`config.mk`:
```
export PLATFORM = ihp-sg13g2
export DESIGN_NAME = exunit_ldst_q_flat
export DESIGN_NICKNAME = d
export VERILOG_FILES = /design/src/rtl/exunit_ldst_q_if.sv /design/src/rtl/exunit_ldst_q.sv /design/src/flat_wrapper.sv
export SDC_FILE = /design/constraint.sdc
export NUM_CORES = 1
export LEC_CHECK = 0
export ABC_AREA = 1
export BUFFER_PORTS_ARGS = -buffer_cell sg13g2_buf_4
export CAP_MARGIN = 20
export CORE_MARGIN = 22
export CORE_UTILIZATION = 50
export DETAILED_ROUTE_END_ITERATION = 8
export PLACE_DENSITY_LB_ADDON = 0.12
export SLEW_MARGIN = 20
export SYNTH_ARGS = -nofsm -noshare
export SYNTH_HDL_FRONTEND = slang
export SYNTH_SLANG_ARGS = --single-unit
```
`constraint.sdc`:
```
create_clock -name clk -period 4.9 [get_ports clk]
set_input_delay 0.49 -clock clk [delete_from_list [all_inputs] [get_ports clk]]
set_output_delay 0.49 -clock clk [all_outputs]
set_load 0.05 [all_outputs]
```
`src/rtl/exunit_ldst_q_if.sv`:
```
`default_nettype none
// ============================================================================
// Module      : exunit_ldst_q_if
// Description : Bundle between the load/store reservation station, the store
//               buffer / data memory and the writeback ports of
//               exunit_ldst_q. The slave modport is the execution unit side.
//               Optional macro MISALIGN_TRAP_EN adds the misalign output.
// Revision    : 1.0 - initial release
// ============================================================================
interface exunit_ldst_q_if #(
    parameter int DATA_LEN    = 32,
    parameter int ADDR_LEN    = 32,
    parameter int RRF_SEL     = 6,
    parameter int SPECTAG_LEN = 5
) ();
    // issue side
    logic                    issue;
    logic                    ready;
    logic [DATA_LEN-1:0]     ex_src1;
    logic [DATA_LEN-1:0]     ex_src2;
    logic [DATA_LEN-1:0]     imm;
    logic                    dstval;
    logic [1:0]              size;
    logic                    sext;
    logic [SPECTAG_LEN-1:0]  spectag;
    logic                    specbit;
    logic [RRF_SEL-1:0]      rrftag;
    // branch recovery
    logic                    prmiss;
    logic [SPECTAG_LEN-1:0]  spectagfix;
    // store buffer
    logic                    fullsb;
    logic                    stfin;
    logic [ADDR_LEN-1:0]     storeaddr;
    logic [DATA_LEN-1:0]     storedata;
    logic [DATA_LEN/8-1:0]   storemask;
    // load path
    logic                    memoccupy_ld;
    logic [ADDR_LEN-1:0]     ldaddr;
    logic                    hitsb;
    logic [DATA_LEN-1:0]     lddatasb;
    logic [DATA_LEN-1:0]     lddatamem;
    // writeback
    logic [DATA_LEN-1:0]     result;
    logic                    rrf_we;
    logic                    rob_we;
    logic [RRF_SEL-1:0]      wrrftag;
    logic                    kill_speculative;
`ifdef MISALIGN_TRAP_EN
    logic                    misalign;
`endif

    modport slave (
        input  issue, ex_src1, ex_src2, imm, dstval, size, sext,
        input  spectag, specbit, rrftag, prmiss, spectagfix, fullsb,
        input  hitsb, lddatasb, lddatamem,
`ifdef MISALIGN_TRAP_EN
        output misalign,
`endif
        output ready, stfin, storeaddr, storedata, storemask,
        output memoccupy_ld, ldaddr, result, rrf_we, rob_we, wrrftag,
        output kill_speculative
    );

    modport master (
        output issue, ex_src1, ex_src2, imm, dstval, size, sext,
        output spectag, specbit, rrftag, prmiss, spectagfix, fullsb,
        output hitsb, lddatasb, lddatamem,
`ifdef MISALIGN_TRAP_EN
        input  misalign,
`endif
        input  ready, stfin, storeaddr, storedata, storemask,
        input  memoccupy_ld, ldaddr, result, rrf_we, rob_we, wrrftag,
        input  kill_speculative
    );
endinterface
`default_nettype wire

```
`src/rtl/exunit_ldst_q.sv`:
```
`default_nettype none
// ============================================================================
// Module      : exunit_ldst_q
// Description : Load/store execution unit with a QDEPTH-entry in-order issue
//               queue, byte/half/word accesses with sign/zero extension,
//               store byte masks and speculative-kill support.
//               Optional macro MISALIGN_TRAP_EN: misaligned accesses make no
//               memory request and complete with misalign=1.
// Revision    : 1.0 - initial release
// ============================================================================
module exunit_ldst_q #(
    parameter int DATA_LEN    = 32,
    parameter int ADDR_LEN    = 32,
    parameter int RRF_SEL     = 6,
    parameter int SPECTAG_LEN = 5,
    parameter int QDEPTH      = 2
) (
    input  wire logic          clk,
    input  wire logic          reset,
    exunit_ldst_q_if.slave     bus
);
    localparam int c_NB = DATA_LEN / 8;
    localparam int c_CW = $clog2(QDEPTH + 1);
    localparam logic [c_CW-1:0] c_QD = c_CW'(QDEPTH);

    typedef struct packed {
        logic                   valid;
        logic                   isload;
        logic [ADDR_LEN-1:0]    addr;
        logic [DATA_LEN-1:0]    data;
        logic [1:0]             size;
        logic                   sext;
        logic [SPECTAG_LEN-1:0] spectag;
        logic                   specbit;
        logic [RRF_SEL-1:0]     rrftag;
    } entry_t;

    // queue storage: slot 0 is always the head, younger entries above it
    entry_t             r_q [QDEPTH];
    logic [c_CW-1:0]    r_count;

    // stage-2 latches
    logic                   r_s2_valid;
    logic                   r_s2_load;
    logic [RRF_SEL-1:0]     r_s2_rrftag;
    logic [SPECTAG_LEN-1:0] r_s2_spectag;
    logic                   r_s2_specbit;
    logic [1:0]             r_s2_size;
    logic                   r_s2_sext;
    logic [1:0]             r_s2_a;
    logic                   r_s2_hitsb;
    logic [DATA_LEN-1:0]    r_s2_sbdata;
`ifdef MISALIGN_TRAP_EN
    logic                   r_s2_mis;
`endif

    entry_t             w_q_kill [QDEPTH+1];
    entry_t             w_q_next [QDEPTH];
    entry_t             w_new;
    logic               w_ready;
    logic               w_issue_kill;
    logic               w_enq;
    logic               w_deq;
    logic               w_head_live;
    logic               w_head_fire;
    logic               w_head_mis;
    logic [1:0]         w_a_raw;
    logic [1:0]         w_a;
    logic [c_CW-1:0]    w_enq_idx;
    logic [DATA_LEN-1:0] w_word;
    logic [DATA_LEN-1:0] w_lane;

    assign w_ready      = (r_count < c_QD);
    assign w_issue_kill = bus.prmiss && bus.specbit && (|(bus.spectag & bus.spectagfix));

    // Fields of the incoming op; effective address wraps at ADDR_LEN bits
    always_comb begin
        w_new         = '0;
        w_new.valid   = 1'b1;
        w_new.isload  = bus.dstval;
        w_new.addr    = ADDR_LEN'(bus.ex_src1 + bus.imm);
        w_new.data    = bus.ex_src2;
        w_new.size    = bus.size;
        w_new.sext    = bus.sext;
        w_new.spectag = bus.spectag;
        w_new.specbit = bus.specbit;
        w_new.rrftag  = bus.rrftag;
    end

    // Apply this cycle's mispredict kill to every queued entry; the extra top
    // slot is the empty entry shifted in on dequeue
    always_comb begin
        for (int i = 0; i < QDEPTH; i++) begin
            w_q_kill[i] = r_q[i];
            if (bus.prmiss && r_q[i].specbit && (|(r_q[i].spectag & bus.spectagfix)))
                w_q_kill[i].valid = 1'b0;
        end
        w_q_kill[QDEPTH] = '0;
    end

    // Lane offset: misaligned halves/words fall back to the naturally aligned lane
    assign w_a_raw = r_q[0].addr[1:0];
    always_comb begin
        case (r_q[0].size)
            2'd0:    w_a = w_a_raw;
            2'd1:    w_a = {w_a_raw[1], 1'b0};
            default: w_a = 2'b00;
        endcase
    end

`ifdef MISALIGN_TRAP_EN
    assign w_head_mis = ((r_q[0].size == 2'd1) && w_a_raw[0]) ||
                        (r_q[0].size[1] && (w_a_raw != 2'b00));
`else
    assign w_head_mis = 1'b0;
`endif

    // A dead head always leaves; a live store waits for store-buffer room
    assign w_head_live = (r_count != '0) && w_q_kill[0].valid;
    assign w_deq       = (r_count != '0) &&
                         (!w_head_live || r_q[0].isload || w_head_mis || !bus.fullsb);
    assign w_head_fire = w_deq && w_head_live;
    assign w_enq       = bus.issue && w_ready && !w_issue_kill;
    assign w_enq_idx   = w_deq ? (r_count - c_CW'(1)) : r_count;

    // Next queue contents: kill, then shift on dequeue, then write the new op
    always_comb begin
        for (int i = 0; i < QDEPTH; i++) begin
            w_q_next[i] = w_deq ? w_q_kill[i+1] : w_q_kill[i];
            if (w_enq && (c_CW'(i) == w_enq_idx))
                w_q_next[i] = w_new;
        end
    end

    // Queue and occupancy registers
    always_ff @(posedge clk or posedge reset) begin
        if (reset) begin
            for (int i = 0; i < QDEPTH; i++)
                r_q[i] <= '0;
            r_count <= '0;
        end else begin
            for (int i = 0; i < QDEPTH; i++)
                r_q[i] <= w_q_next[i];
            r_count <= r_count + c_CW'(w_enq) - c_CW'(w_deq);
        end
    end

    // Stage-2 capture of the op leaving the queue
    always_ff @(posedge clk or posedge reset) begin
        if (reset) begin
            r_s2_valid   <= 1'b0;
            r_s2_load    <= 1'b0;
            r_s2_rrftag  <= '0;
            r_s2_spectag <= '0;
            r_s2_specbit <= 1'b0;
            r_s2_size    <= 2'd0;
            r_s2_sext    <= 1'b0;
            r_s2_a       <= 2'd0;
            r_s2_hitsb   <= 1'b0;
            r_s2_sbdata  <= '0;
`ifdef MISALIGN_TRAP_EN
            r_s2_mis     <= 1'b0;
`endif
        end else if (w_head_fire) begin
            r_s2_valid   <= 1'b1;
            r_s2_load    <= r_q[0].isload;
            r_s2_rrftag  <= r_q[0].rrftag;
            r_s2_spectag <= r_q[0].spectag;
            r_s2_specbit <= r_q[0].specbit;
            r_s2_size    <= r_q[0].size;
            r_s2_sext    <= r_q[0].sext;
            r_s2_a       <= w_a;
            r_s2_hitsb   <= bus.hitsb;
            r_s2_sbdata  <= bus.lddatasb;
`ifdef MISALIGN_TRAP_EN
            r_s2_mis     <= w_head_mis;
`endif
        end else begin
            // specbit cleared so an idle stage 2 never raises kill_speculative
            r_s2_valid   <= 1'b0;
            r_s2_specbit <= 1'b0;
        end
    end

    // Load lane extraction from forwarded or memory word
    always_comb begin
        w_word = r_s2_hitsb ? r_s2_sbdata : bus.lddatamem;
        w_lane = w_word >> {r_s2_a, 3'b000};
        case (r_s2_size)
            2'd0:    bus.result = {{(DATA_LEN-8){r_s2_sext & w_lane[7]}}, w_lane[7:0]};
            2'd1:    bus.result = {{(DATA_LEN-16){r_s2_sext & w_lane[15]}}, w_lane[15:0]};
            default: bus.result = w_word;
        endcase
    end

    // Store data replication and byte enables for the head entry
    always_comb begin
        case (r_q[0].size)
            2'd0: begin
                bus.storedata = {c_NB{r_q[0].data[7:0]}};
                bus.storemask = c_NB'(1) << w_a;
            end
            2'd1: begin
                bus.storedata = {(c_NB/2){r_q[0].data[15:0]}};
                bus.storemask = c_NB'(3) << w_a;
            end
            default: begin
                bus.storedata = r_q[0].data;
                bus.storemask = '1;
            end
        endcase
    end

    assign bus.ready        = w_ready;
    assign bus.storeaddr    = {r_q[0].addr[ADDR_LEN-1:2], 2'b00};
    assign bus.ldaddr       = {r_q[0].addr[ADDR_LEN-1:2], 2'b00};
    assign bus.stfin        = w_head_live && !r_q[0].isload && !w_head_mis && !bus.fullsb;
    assign bus.memoccupy_ld = w_head_live && r_q[0].isload && !w_head_mis;
    assign bus.rob_we       = r_s2_valid;
    assign bus.wrrftag      = r_s2_rrftag;
    assign bus.kill_speculative = bus.prmiss && r_s2_specbit &&
                                  (|(r_s2_spectag & bus.spectagfix));
`ifdef MISALIGN_TRAP_EN
    assign bus.rrf_we       = r_s2_valid && r_s2_load && !r_s2_mis;
    assign bus.misalign     = r_s2_valid && r_s2_mis;
`else
    assign bus.rrf_we       = r_s2_valid && r_s2_load;
`endif

    // Flag an issue presented while the queue is full (the request is dropped)
    always @(posedge clk) begin
        if (!reset)
            assert (!(bus.issue && !w_ready))
                else $error("exunit_ldst_q: issue while queue full, request dropped");
    end
endmodule
`default_nettype wire
```
`src/flat_wrapper.sv`:
```
// flat-port wrapper written by rule: the top's interface ports become plain ports
module exunit_ldst_q_flat 
#(
    parameter int DATA_LEN    = 32,
    parameter int ADDR_LEN    = 32,
    parameter int RRF_SEL     = 6,
    parameter int SPECTAG_LEN = 5,
    parameter int QDEPTH      = 2
)
  (clk, reset, bus_issue, bus_ex_src1, bus_ex_src2, bus_imm, bus_dstval, bus_size, bus_sext, bus_spectag, bus_specbit, bus_rrftag, bus_prmiss, bus_spectagfix, bus_fullsb, bus_hitsb, bus_lddatasb, bus_lddatamem, bus_ready, bus_stfin, bus_storeaddr, bus_storedata, bus_storemask, bus_memoccupy_ld, bus_ldaddr, bus_result, bus_rrf_we, bus_rob_we, bus_wrrftag, bus_kill_speculative);
  exunit_ldst_q_if #(.DATA_LEN(DATA_LEN), .ADDR_LEN(ADDR_LEN), .RRF_SEL(RRF_SEL), .SPECTAG_LEN(SPECTAG_LEN)) bus_i ();
  input  wire logic clk;
  input  wire logic reset;
  input wire logic [$bits(bus_i.issue)-1:0] bus_issue;
  input wire logic [$bits(bus_i.ex_src1)-1:0] bus_ex_src1;
  input wire logic [$bits(bus_i.ex_src2)-1:0] bus_ex_src2;
  input wire logic [$bits(bus_i.imm)-1:0] bus_imm;
  input wire logic [$bits(bus_i.dstval)-1:0] bus_dstval;
  input wire logic [$bits(bus_i.size)-1:0] bus_size;
  input wire logic [$bits(bus_i.sext)-1:0] bus_sext;
  input wire logic [$bits(bus_i.spectag)-1:0] bus_spectag;
  input wire logic [$bits(bus_i.specbit)-1:0] bus_specbit;
  input wire logic [$bits(bus_i.rrftag)-1:0] bus_rrftag;
  input wire logic [$bits(bus_i.prmiss)-1:0] bus_prmiss;
  input wire logic [$bits(bus_i.spectagfix)-1:0] bus_spectagfix;
  input wire logic [$bits(bus_i.fullsb)-1:0] bus_fullsb;
  input wire logic [$bits(bus_i.hitsb)-1:0] bus_hitsb;
  input wire logic [$bits(bus_i.lddatasb)-1:0] bus_lddatasb;
  input wire logic [$bits(bus_i.lddatamem)-1:0] bus_lddatamem;
  output wire logic [$bits(bus_i.ready)-1:0] bus_ready;
  output wire logic [$bits(bus_i.stfin)-1:0] bus_stfin;
  output wire logic [$bits(bus_i.storeaddr)-1:0] bus_storeaddr;
  output wire logic [$bits(bus_i.storedata)-1:0] bus_storedata;
  output wire logic [$bits(bus_i.storemask)-1:0] bus_storemask;
  output wire logic [$bits(bus_i.memoccupy_ld)-1:0] bus_memoccupy_ld;
  output wire logic [$bits(bus_i.ldaddr)-1:0] bus_ldaddr;
  output wire logic [$bits(bus_i.result)-1:0] bus_result;
  output wire logic [$bits(bus_i.rrf_we)-1:0] bus_rrf_we;
  output wire logic [$bits(bus_i.rob_we)-1:0] bus_rob_we;
  output wire logic [$bits(bus_i.wrrftag)-1:0] bus_wrrftag;
  output wire logic [$bits(bus_i.kill_speculative)-1:0] bus_kill_speculative;
  assign bus_i.issue = bus_issue;
  assign bus_i.ex_src1 = bus_ex_src1;
  assign bus_i.ex_src2 = bus_ex_src2;
  assign bus_i.imm = bus_imm;
  assign bus_i.dstval = bus_dstval;
  assign bus_i.size = bus_size;
  assign bus_i.sext = bus_sext;
  assign bus_i.spectag = bus_spectag;
  assign bus_i.specbit = bus_specbit;
  assign bus_i.rrftag = bus_rrftag;
  assign bus_i.prmiss = bus_prmiss;
  assign bus_i.spectagfix = bus_spectagfix;
  assign bus_i.fullsb = bus_fullsb;
  assign bus_i.hitsb = bus_hitsb;
  assign bus_i.lddatasb = bus_lddatasb;
  assign bus_i.lddatamem = bus_lddatamem;
  assign bus_ready = bus_i.ready;
  assign bus_stfin = bus_i.stfin;
  assign bus_storeaddr = bus_i.storeaddr;
  assign bus_storedata = bus_i.storedata;
  assign bus_storemask = bus_i.storemask;
  assign bus_memoccupy_ld = bus_i.memoccupy_ld;
  assign bus_ldaddr = bus_i.ldaddr;
  assign bus_result = bus_i.result;
  assign bus_rrf_we = bus_i.rrf_we;
  assign bus_rob_we = bus_i.rob_we;
  assign bus_wrrftag = bus_i.wrrftag;
  assign bus_kill_speculative = bus_i.kill_speculative;
  exunit_ldst_q #(.DATA_LEN(DATA_LEN), .ADDR_LEN(ADDR_LEN), .RRF_SEL(RRF_SEL), .SPECTAG_LEN(SPECTAG_LEN), .QDEPTH(QDEPTH)) u_core (.clk(clk), .reset(reset), .bus(bus_i));
endmodule
```
; Word-level counts from Yosys, hierarchy flattened
; Index checks and enable logic that the tools add are counted.
[word_totals]
out_inout_bits = 144
regBits = 216
in_bits = 187
[op_classes]
addsub = 4
shifts = 3
eq_ne = 3
magnitude_cmp = 1
n_bitwise = 6
muxes = 14
n_reduce_logical = 35
[ops]
columns = cell, n
row1 = 2-to-1 mux 81 bit, 4
row2 = one-hot mux 32 bit (2 select lines), 2
row3 = adder 32 bit, 1
row4 = 2-to-1 mux 32 bit, 1
row5 = right shift 32 x 5 -> 16 bit, 1
row6 = AND 5 bit, 4
row7 = OR reduction 5 bit, 4
row8 = logical AND 1 bit, 19
row9 = one-hot mux 4 bit (2 select lines), 1
row10 = logical NOT 2 bit, 3
row11 = nonzero test 2 bit, 3
row12 = == test 2 x 1 -> 1 bit (second input constant), 2
row13 = logical NOT 1 bit, 4
row14 = 2-to-1 mux 1 bit, 4
row15 = one-hot mux 2 bit (2 select lines), 1
row16 = left shift 1 x 2 -> 4 bit (first input constant), 1
row17 = left shift 2 x 2 -> 4 bit (first input constant), 1
row18 = adder 2 x 1 -> 2 bit, 1
row19 = AND 1 bit, 2
row20 = == test 1 x 2 -> 1 bit (first input constant), 1
row21 = logical OR 1 bit, 2
row22 = < comparator 2 bit (second input constant), 1
row23 = 2-to-1 mux 2 bit, 1
row24 = subtractor 2 x 1 -> 2 bit, 1
row25 = subtractor 2 x 1 -> 2 bit (second input constant), 1

; Longest topological paths before layout
; Gate-level depths: netlist of run 1.
[logic_depth]
depth_word = 13
ltp_mapped = 37

; Worst setup path after synthesis of run 1
; Ideal clock, no wire load.
[synth_path]
kind = input-to-reg
from = input port bus_ex_src1[1]
to = register u_core.r_q (netlist bit u_core.bus.ldaddr[30])
n_path_buf = 0
required_ns = 4.783
path_slack_ns = 2.530
arrival_time_ns = 2.253
path_stages = 36
path_cell_list = inv_4 nand2_2 a21oi_2 nand2_2 nand3_1 nand2_2 nand2_2 nand2_2 nand2_2 nand2_2 nand2_2 nand2_2 nand2_2 nand2_2 nand2_2 nand2_2 nand2_2 nand2_2 nand2_2 nand2_2 nand2_2 nand2_2 nand2_2 nand3_1 nand3_1 nand2_2 nand2_2 nand2_2 nand2_2 nand2_2 nand2_2 nand2_2 nand2_2 xnor2_1 nand2_1 nand2_1
[synth_between]
elab_chain_len = 2
[synth_rtl]
columns = item, line_no
row1 = "start, declared", flat_wrapper.sv:15  ; input wire logic [$bits(bus_i.ex_src1)-1:0] bus_ex_src1;
row2 = adder 32 bit, exunit_ldst_q.sv:81  ; w_new.addr = ADDR_LEN'(bus.ex_src1 + bus.imm);
row3 = 2-to-1 mux 81 bit, exunit_ldst_q.sv:130  ; if (w_enq && (c_CW'(i) == w_enq_idx))
row4 = "end signal, assigned by index", exunit_ldst_q.sv:143  ; r_q[i] <= w_q_next[i];
row5 = "end, declared", exunit_ldst_q.sv:39  ; entry_t r_q [QDEPTH];
; No other way between the ends.
; A chain may end at the register's enable or synchronous reset.

; Worst setup path in the final report of run 1
[layout_path]
from = register u_core.r_s2_hitsb
to = output port bus_result[29]
[layout_between]
elab_chain_len = 4
[layout_rtl]
columns = item, line_no
row1 = "start, declared", exunit_ldst_q.sv:51  ; logic r_s2_hitsb;
row2 = "start signal, assigned", exunit_ldst_q.sv:173  ; r_s2_hitsb <= bus.hitsb;
row3 = 2-to-1 mux 32 bit (*), exunit_ldst_q.sv:187  ; w_word = r_s2_hitsb ? r_s2_sbdata : bus.lddatamem;
row4 = right shift 32 x 5 -> 16 bit, exunit_ldst_q.sv:188  ; w_lane = w_word >> {r_s2_a, 3'b000};
row5 = AND 1 bit (on tied branches), "exunit_ldst_q.sv:191, exunit_ldst_q.sv:190"
row6 = one-hot mux 32 bit (2 select lines) (*), exunit_ldst_q.sv:189  ; case (r_s2_size)
row7 = "end, declared", flat_wrapper.sv:37  ; output wire logic [$bits(bus_i.result)-1:0] bus_result;
; Every way passes the cells marked *; elsewhere a longest branch is shown, timed or not.

==> summary.md, run 1 <==
| Metric | Value |
|---|---|
| Status | finished clean |
| GRT overflow | 0 |
| Metal2 GRT Util | 0.267 |
| Final hold vios | 0 |
| First-iteration detailed-routing DRC count | 515 |
| Synth-to-Final Area Change | 27.3% |
| Slew @ Worst Pin | 0.488 ns |
| Post-Route WL | 54100 microns |
| Most frequent cells after synthesis | nand2_1, dfrbpq_1, o21ai_1 |
| Via density | 5.82 |
| Post-route antenna net violation count | 0 |
| Part of the cycle the worst path needs | 0.528 |
| Slew Viols, Final | 0 |
| Worst hold-check path type | reg -> reg |
| Critical Path, Cell by Cell | inv_1, buf_1, a21oi_1, inv_1, a22oi_1, nand3_1, nand2_1, nor3_1, o21ai_1, buf_1, buf_1, o21ai_1, buf_4 |
| TritonCTS Sinks | 216 |
| Die area | 64500 sq um |
| Synthesized instance count | 1571 |
| Total Nets Final | 2114 |
| Worst skew pair latency | 0.30 ns |
| Yosys warns | 1 |
| Postcts setup bufs | 0 |
| Row count | 55 |
| IO buf count | 326 |
| Worst setup margin | 2.31 ns |
| Initial antenna violation count | 0 |
| Mapped Area | 22000 sq um |
| Worst Skew | 0.00777 ns |
| Most Used Layer, Global Route | Metal2 |
| Area after DPL | 26700 sq um |
| Tap cells | 0 |
| Max-fanout violation count | 0 |
| Core area | 43600 sq um |
| Post_cts resized | 0 |
| HPWL after DPL | 44800 microns |
| Worst vdd ir | 26000 uV |
| Share of cells above drive strength 1 | 0.220 |
| CTS tree | done |
| Sequential fraction of the synthesis area | 0.480 |
| Power Density | 329 nW/um^2 |
| Die W | 254 microns |
| Slew headroom | 0.805 |
| I/O pin count | 331 |
| Minimum clock period | 2.59 ns |
| Slowest cell on crit path | dfrbpq_1 |
| Final setup fails | 0 |
| Number of max-cap violations | 0 |
| FMAX | 386 MHz |
| Iteration count of the initial detailed-routing pass | 5 |
| Yosys cell types | 30 |
| Total GRT Usage | 0.110 |
| Most area-consuming cells after synthesis | dfrbpq_1, nand2_1, o21ai_1 |
| # DRC | 0 |
| Cell area after layout | 28100 sq um |
| Largest net degree at the start of global routing | 9 |
| Clock slew at reported path FFs | 0.03 ns |
| RSZ-0062 raised after global routing | no |
| CTS root buf | buf_8 |
| Most frequent cell after synthesis | nand2_1 |
| Post-synth top area cell | dfrbpq_1 |
| Metal3 Use GR | 0.181 |
| Layout fillers | 2247 |
| Crit path kind | reg -> out |
| Max incr delay on CP | 0.25 ns |
| DIE HEIGHT | 254 microns |
| Vias in the first global route | 11800 |
| CP max FO | 8 |
| Clock buffer count from CTS | 32 |
| Pre-CTS setup slack | 2.11 ns |
| WP data required | 4.41 ns |
| Worst setup SP type | register |
| Antenna diodes | 0 |
| Avg Cell Area, Syn | 14.0 sq um |
| RePlAce Congestion | 0.592 |
| Sum Neg Setup Slack | 0 ns |
| # hold bufs at CTS | 0 |
| First-pass GRT wire length | 83400 microns |
| Main synth FF type | dfrbpq_1 |
| DR WL/cell | 28.1 microns |
| Critical path arrival | 2.10 ns |
| Starting Density | 0.505 |
| Htree depth | 2 |
| CP Capture Type | primary output |
| Yosys top cell area share | 0.480 |
| Clk buf depth | 3 |
| Grt Metal4 use | 0.00257 |
| Yosys reg bits | 216 |
| Vias | 11200 |
| Most used cell, CP | buf_1 |
| Hold slack | 0.287 ns |
| Pleak | 1170 nW |
[path summary, 6_finish.rpt]
path                                    from                endpoint  slack, ns  cells after the start
max                        u_core.r_s2_hitsb          bus_result[29]       2.31                     13
min                           u_core.r_q[90]  u_core.r_s2_spectag[2]       0.29                      2
max reg2reg                   u_core.r_q[91]         u_core.r_q[115]       2.39                     17
min reg2reg                   u_core.r_q[90]  u_core.r_s2_spectag[2]       0.29                      2
max in group asynchronous              reset          u_core.r_q[86]       3.27                      7
min in group asynchronous              reset          u_core.r_q[19]       0.43                      2
[per-layer routing]
| metal | wire [microns] | vias up |
|---|---|---|
| Metal2 | 27600 | 5127 |
| Metal4 | 1470 | 0 |
| Metal5 | 0 | - |
| Metal1 | - | 5871 |
| Metal3 | 25000 | 208 |
[power breakdown]
part	switching, mW	internal [mW]	total (mW)
Sequential	0.322	3.52	3.85
Combinational	2.60	1.39	3.99
Clock	0.503	0.900	1.40
[stage by stage]
stage               utilization  instances  total power [mW]
floorplan                     -       1574              6.44
global placement          0.611       1893              7.78
detailed placement        0.611       1893              7.84
CTS                       0.643       1926              9.26
global route              0.643       1926              9.69
finish                    0.643       1926              9.23
[flip-flops by register name, indices dropped and copies added (netlist names), 2 cells and up]
name / count
u_core.r_s2_size: 2
u_core.r_count: 2
u_core.bus.wrrftag: 6
u_core.r_s2_sbdata: 32
u_core.r_q: 132
u_core.bus.ldaddr: 30
u_core.r_s2_a: 2
u_core.r_s2_spectag: 5
[cells by family after synthesis]
| kind of cell | count (synthesis) | share of synthesized area |
|---|---|---|
| buffers and inverters | 356 | 0.104 |
| AO/OA/AOI/OAI | 336 | 0.145 |
| AND/OR/NAND/NOR | 592 | 0.218 |
| flip-flops | 216 | 0.480 |
| multiplexers | 33 | 0.0272 |
| other | 1 | 0.000329 |
| XOR/XNOR | 37 | 0.0244 |
[worst max-delay path: cells and delay by family, from the launching register on]
kind / cells / cell delay (ns)
compound gates: 4 / 0.45
simple gates: 3 / 0.21
buf+inv: 6 / 0.89
flops: 1 / 0.25
[area by class of cell]
| class | instances | area (sq um) | share of cell area |
|---|---|---|---|
| clock buffers | 33 | 1390 | 0.0495 |
| inverters | 205 | 1130 | 0.0402 |
| flip-flops and latches | 216 | 10600 | 0.377 |
| multi-input cells | 998 | 9150 | 0.326 |
| repair buffers | 470 | 5780 | 0.206 |
| tie cells | 4 | 29.0 | 0.00103 |
[placed cells by master (no fill, tap or decap), drive strengths merged, types with 20 or more instances in the layout]
master / instances
dfrbpq: 216
a22oi: 23
o21ai: 202
mux2: 33
xor2: 23
nand2: 369
nor2: 61
inv: 205
a21oi: 86
buf: 503
and3: 20
nand3: 98
No activity file was read; power rests on OpenSTA's default activity.
==> inputs of run 2 (changes only) <==
clock period = 2.45 ns   (was 4.9 ns; I/O delays follow)
==> summary.md, run 2 (synthesis results as in run 1) <==
| Metric | Value |
|---|---|
| Total GRT Usage | 0.109 |
| RSZ-0062 raised after global routing | no |
| Share of cells above drive strength 1 | 0.228 |
| Layout fillers | 2257 |
| Worst hold-check path type | in -> reg |
| Metal2 GRT Util | 0.278 |
| Antenna diodes | 0 |
| Starting Density | 0.505 |
| Register area | 10600 sq um |
| DR WL/cell | 27.7 microns |
| Max-fanout violation count | 0 |
| Core Util, Final | 0.649 |
| Metal2 WL | 29100 microns |
| Slew headroom | 0.841 |
| CP Capture Type | primary output |
| Htree depth | 2 |
| Final setup fails | 0 |
| Most flops, register | u_core.r_q |
| Initial antenna violation count | 0 |
| GRT overflow | 0 |
| Placed Cells | 1912 |
| Crit path kind | reg -> out |
| First-pass GRT wire length | 82600 microns |
| Multi-input logic area | 9150 sq um |
| WP data required | 2.20 ns |
| Worst vdd ir | 24200 uV |
| Largest net degree at the start of global routing | 9 |
| Commonest non-fill, non-tap cell in the layout | nand2_1 |
| Worst skew pair latency | 0.31 ns |
| Post-Route WL | 54000 microns |
| Grt Metal4 use | 0 |
| Die area | 64500 sq um |
| Worst setup SP type | register |
| Via density | 5.82 |
| # DRC | 0 |
| TritonCTS Sinks | 216 |
| Clock buffer count from CTS | 32 |
| Slew @ Worst Pin | 0.399 ns |
| Synth-to-Final Area Change | 28.4% |
| Total Nets Final | 2135 |
| WL Metal4 | 985 microns |
| CTS root buf | buf_8 |
| Minimum clock period | 2.19 ns |
| Critical path arrival | 1.94 ns |
| Slew Viols, Final | 0 |
| Die W | 254 microns |
| Part of the cycle the worst path needs | 0.894 |
| FMAX | 457 MHz |
| Clock slew at reported path FFs | 0.03 ns |
| Post_cts resized | 0 |
| DIE HEIGHT | 254 microns |
| IO buf count | 326 |
| Post-Layout Cell Count | 1947 |
| Iteration count of the initial detailed-routing pass | 5 |
| Worst Skew | 0.0163 ns |
| Most Used Layer, Global Route | Metal2 |
| HPWL after DPL | 44900 microns |
| Clk buf depth | 3 |
| CTS tree | done |
| Pre-CTS setup slack | -0.0167 ns |
| Row count | 55 |
| Status | finished clean |
| Final hold vios | 0 |
| First-iteration detailed-routing DRC count | 597 |
| Vias | 11300 |
| Core area | 43600 sq um |
| Power Density | 657 nW/um^2 |
| CP max FO | 8 |
| RePlAce Congestion | 0.595 |
| Metal3 Use GR | 0.169 |
| Max reg flops | 132 |
| Post-route antenna net violation count | 0 |
| DR WL Metal3 | 23900 microns |
| Number of max-cap violations | 0 |
| Worst setup margin | 0.260 ns |
| Hold slack | 0.113 ns |
| Pleak | 1160 nW |
| Tap cells | 0 |
| Most frequent cells in the layout | nand2_1, buf_4, dfrbpq_1, o21ai_1, inv_1 |
| Vias in the first global route | 11600 |
| I/O pin count | 331 |
-- run 2: changes by cell type in the layout (fill, tap and decap cells not counted) --
cell	change
buf_4	+3
inv_2	+1
buf_8	+2
buf_1	+2
buf_2	+14
inv_1	-1
-- run 2: critical path: stages, from the launching register on --
cell      delay, ns
dfrbpq_1       0.25
buf_1          0.18
nand2_1        0.08
inv_1          0.04
a21oi_1        0.06
inv_1          0.07
a22oi_1        0.07
nand3_1        0.05
nand2_1        0.08
nor3_1         0.14
o21ai_1        0.15
buf_2          0.12
buf_1          0.11
o21ai_1        0.06
buf_4          0.16
-- run 2: path summary, 6_finish.rpt --
check                                        from               endpoint  slack (ns)  cells after the start
min in group asynchronous                   reset         u_core.r_q[41]        0.23                      2
worst max register to register     u_core.r_q[92]        u_core.r_q[109]        0.36                     15
worst min register to register     u_core.r_q[58]         u_core.r_q[58]        0.28                      2
worst max-delay path            u_core.r_s2_hitsb         bus_result[20]        0.26                     14
worst min-delay path              bus_ex_src2[23]         u_core.r_q[38]        0.11                      3
max in group asynchronous                   reset  u_core.bus.wrrftag[2]        1.42                      6
-- run 2: timing repair --
action / in CTS / in global routing
setup buffers: 0 / 2
hold buffers: 0 / 0
endpoints found under the setup margin: 0 / 1
-- run 2: layer usage --
layer	share of wire	vias to the layer above
Metal5	0	-
Metal2	0.54	5209
Metal1	-	5910
Metal4	0.018	0
Metal3	0.44	215
-- run 2: through the flow --
stage	TNS [ns]	area, sq um	power (mW)
floorplan	0	22100	12.8
CTS	0	28300	18.7
global placement	0	26900	15.7
finish	0	28300	18.6
global route	0	28300	19.5
detailed placement	-0.0167	26900	15.8
-- run 2: where the power goes --
group / switching [mW] / internal, mW / total [mW]
Combinational: 5.26 / 2.88 / 8.14
Clock: 0.984 / 1.80 / 2.78
Sequential: 0.620 / 7.05 / 7.67
Total: 6.86 / 11.7 / 18.6
-- run 2: area by class of cell --
| class | instances | share of cell area |
|---|---|---|
| repair buffers | 491 | 0.212 |
| clock buffers | 33 | 0.0491 |
| multi-input cells | 998 | 0.323 |
| tie cells | 4 | 0.00103 |
| inverters | 205 | 0.0400 |
| flip-flops and latches | 216 | 0.374 |
==> inputs of run 3 (changes only) <==
==> constraint.sdc (replaced) <==
create_clock -name clk -period 2.45 [get_ports clk]
set_input_delay 0.245 -clock clk [delete_from_list [all_inputs] [get_ports clk]]
set_output_delay 0.245 -clock clk [all_outputs]
set_load 0.1 [all_outputs]
==> summary.md, run 3 (synthesis results as in run 1) <==
| Metric | Value |
|---|---|
| Max reg flops | 132 |
| Number of max-cap violations | 0 |
| Vias in the first global route | 11600 |
| Area after DPL | 26900 sq um |
| Worst vdd ir | 20900 uV |
| Worst Skew | 0.00923 ns |
| Sum Neg Setup Slack | 0 ns |
| Worst setup SP type | register |
| Postcts setup bufs | 0 |
| Pleak | 1170 nW |
| Slew @ Worst Pin | 0.386 ns |
| HPWL after DPL | 45000 microns |
| Most flops, register | u_core.r_q |
| Row count | 55 |
| R2R depth | 16 |
| I/O pin count | 331 |
| Htree depth | 2 |
| Synth-to-Final Area Change | 28.2% |
| Slew headroom | 0.846 |
| Most used cell, CP | o21ai_1 |
| Via density | 5.78 |
| Commonest non-fill, non-tap cell in the layout | nand2_1 |
| Status | finished clean |
| Reg2Reg Capture Point | u_core.r_q[50] |
| Crit path kind | reg -> out |
| Core area | 43600 sq um |
| IO buf count | 326 |
| CTS root buf | buf_8 |
| Critical Path, Cell by Cell | buf_1, o21ai_1, nand3b_1, nand3_1, nand2_1, nor3_1, o21ai_1, buf_1, o21ai_1, buf_4 |
| Most frequent cells in the layout | nand2_1, buf_4, dfrbpq_1, o21ai_1, inv_1 |
| Clock slew at reported path FFs | 0.03 ns |
| CP Capture Type | primary output |
| Worst skew pair latency | 0.30 ns |
| Endpoint, Worst Hold | u_core.r_s2_sbdata[0] |
| Worst path bufs/invs | 3 |
| First-iteration detailed-routing DRC count | 591 |
| Worst hold-check path type | in -> reg |
| Final hold vios | 0 |
| RePlAce Congestion | 0.597 |
| First-pass GRT wire length | 82400 microns |
| Sw Pwr | 9.04 mW |
| WP data required | 2.20 ns |
| TritonCTS Sinks | 216 |
| Max incr delay on CP | 0.23 ns |
| GRT overflow | 0 |
| Post-Route WL | 54200 microns |
| Internal | 11.8 mW |
| Switching Share | 0.435 |
| Initial antenna violation count | 0 |
| Part of the cycle the worst path needs | 0.878 |
| Hold slack | 0.111 ns |
| Power Density | 736 nW/um^2 |
| Die area | 64500 sq um |
| RSZ-0062 raised after global routing | no |
| DIE HEIGHT | 254 microns |
| Minimum clock period | 2.15 ns |
| Total GRT Usage | 0.109 |
| CTS tree | done |
| # DRC | 0 |
| Post-Layout Cell Count | 1943 |
| Clock buffer count from CTS | 32 |
| # hold bufs at CTS | 0 |
| Slew Viols, Final | 0 |
| Iteration count of the initial detailed-routing pass | 4 |
| Share of cells above drive strength 1 | 0.228 |
| Largest net degree at the start of global routing | 9 |
| CP max FO | 8 |
| Post_cts resized | 0 |
| Critical path's top delay family | buffers and inverters |
| Sequential power share | 0.368 |
| Die W | 254 microns |
| Placed Cells | 1910 |
| Final setup fails | 0 |
| Antenna diodes | 0 |
| Clk pwr share | 0.135 |
| FMAX | 465 MHz |
| Max-fanout violation count | 0 |
| Core Util, Final | 0.648 |
| Starting Density | 0.505 |
| Total Nets Final | 2131 |
| Reg2Reg Setup Slack | 0.37 ns |
| Cell area after layout | 28200 sq um |
| Worst Hold Depth | 3 |
| Tap cells | 0 |
| Critical path arrival | 1.91 ns |
| RR Startpoint | u_core.r_q[91] |
| Post-route antenna net violation count | 0 |
| Clk buf depth | 3 |
| Slowest cell on crit path | dfrbpq_1 |
| Worst min-delay path startpoint | bus_lddatasb[0] |
| Power share of the combinational group | 0.497 |
| Vias | 11200 |
| DR WL/cell | 27.9 microns |
run 3: cell count changes in the layout (fill, tap and decap cells not counted):
cell and delta:
buf_1 -4, buf_2 +3, buf_4 -3
run 3: layout make-up:
| class | instances | area [sq um] |
|---|---|---|
| clock buffers | 33 | 1390 |
| fillers | 2219 | 15400 |
| inverters | 205 | 1130 |
| multi-input cells | 998 | 9150 |
| flip-flops and latches | 216 | 10600 |
| tie cells | 4 | 29.0 |
| repair buffers | 487 | 5960 |
run 3: power by group through the flow:
stage / Clock, mW / Sequential, mW / Combinational [mW]
after global routing: 2.95 / 7.79 / 11.0
after global placement: 0 / 7.67 / 10.2
after CTS: 2.82 / 7.67 / 10.4
after floorplan: 0 / 7.61 / 7.38
after detailed placement: 0 / 7.71 / 10.3
final: 2.80 / 7.66 / 10.3
run 3: worst min-delay path: cells and delay by family:
kind,cells,cell delay (ns)
compound gates,1,0.04
simple gates,1,0.04
buf+inv,1,0.06
run 3: routing by layer:
layer / vias to the layer above / wire length (microns) / global-route usage
Metal4: 2 / 1290 / 0.00149
Metal2: 5130 / 28700 / 0.274
Metal1: 5900 / - / -
Metal5: - / 35 / 0
Metal3: 200 / 24200 / 0.173
run 3: metrics by stage:
step,total power [mW],setup WS [ns]
2_1_floorplan,15.0,0.142
3_3_place_gp,17.9,0.0306
3_5_place_dp,18.0,-0.00340
4_1_cts,20.9,0.266
5_1_grt,21.7,0.0701
6_report,20.8,0.298
run 3: how the worst max path moves through the flow:
stage | from | to | slack (ns) | cells past startpoint
final | u_core.r_s2_hitsb | bus_result[22] | 0.30 | 10
after global routing | u_core.r_s2_hitsb | bus_result[24] | 0.07 | 10
after CTS | u_core.r_s2_hitsb | bus_result[22] | 0.27 | 13
after detailed placement | bus_ex_src1[0] | u_core.bus.ldaddr[31] | -0.003 | 38
after global placement | bus_ex_src1[0] | u_core.bus.ldaddr[31] | 0.03 | 38
after floorplan | reset | u_core.bus.ldaddr[10] | 0.14 | 1
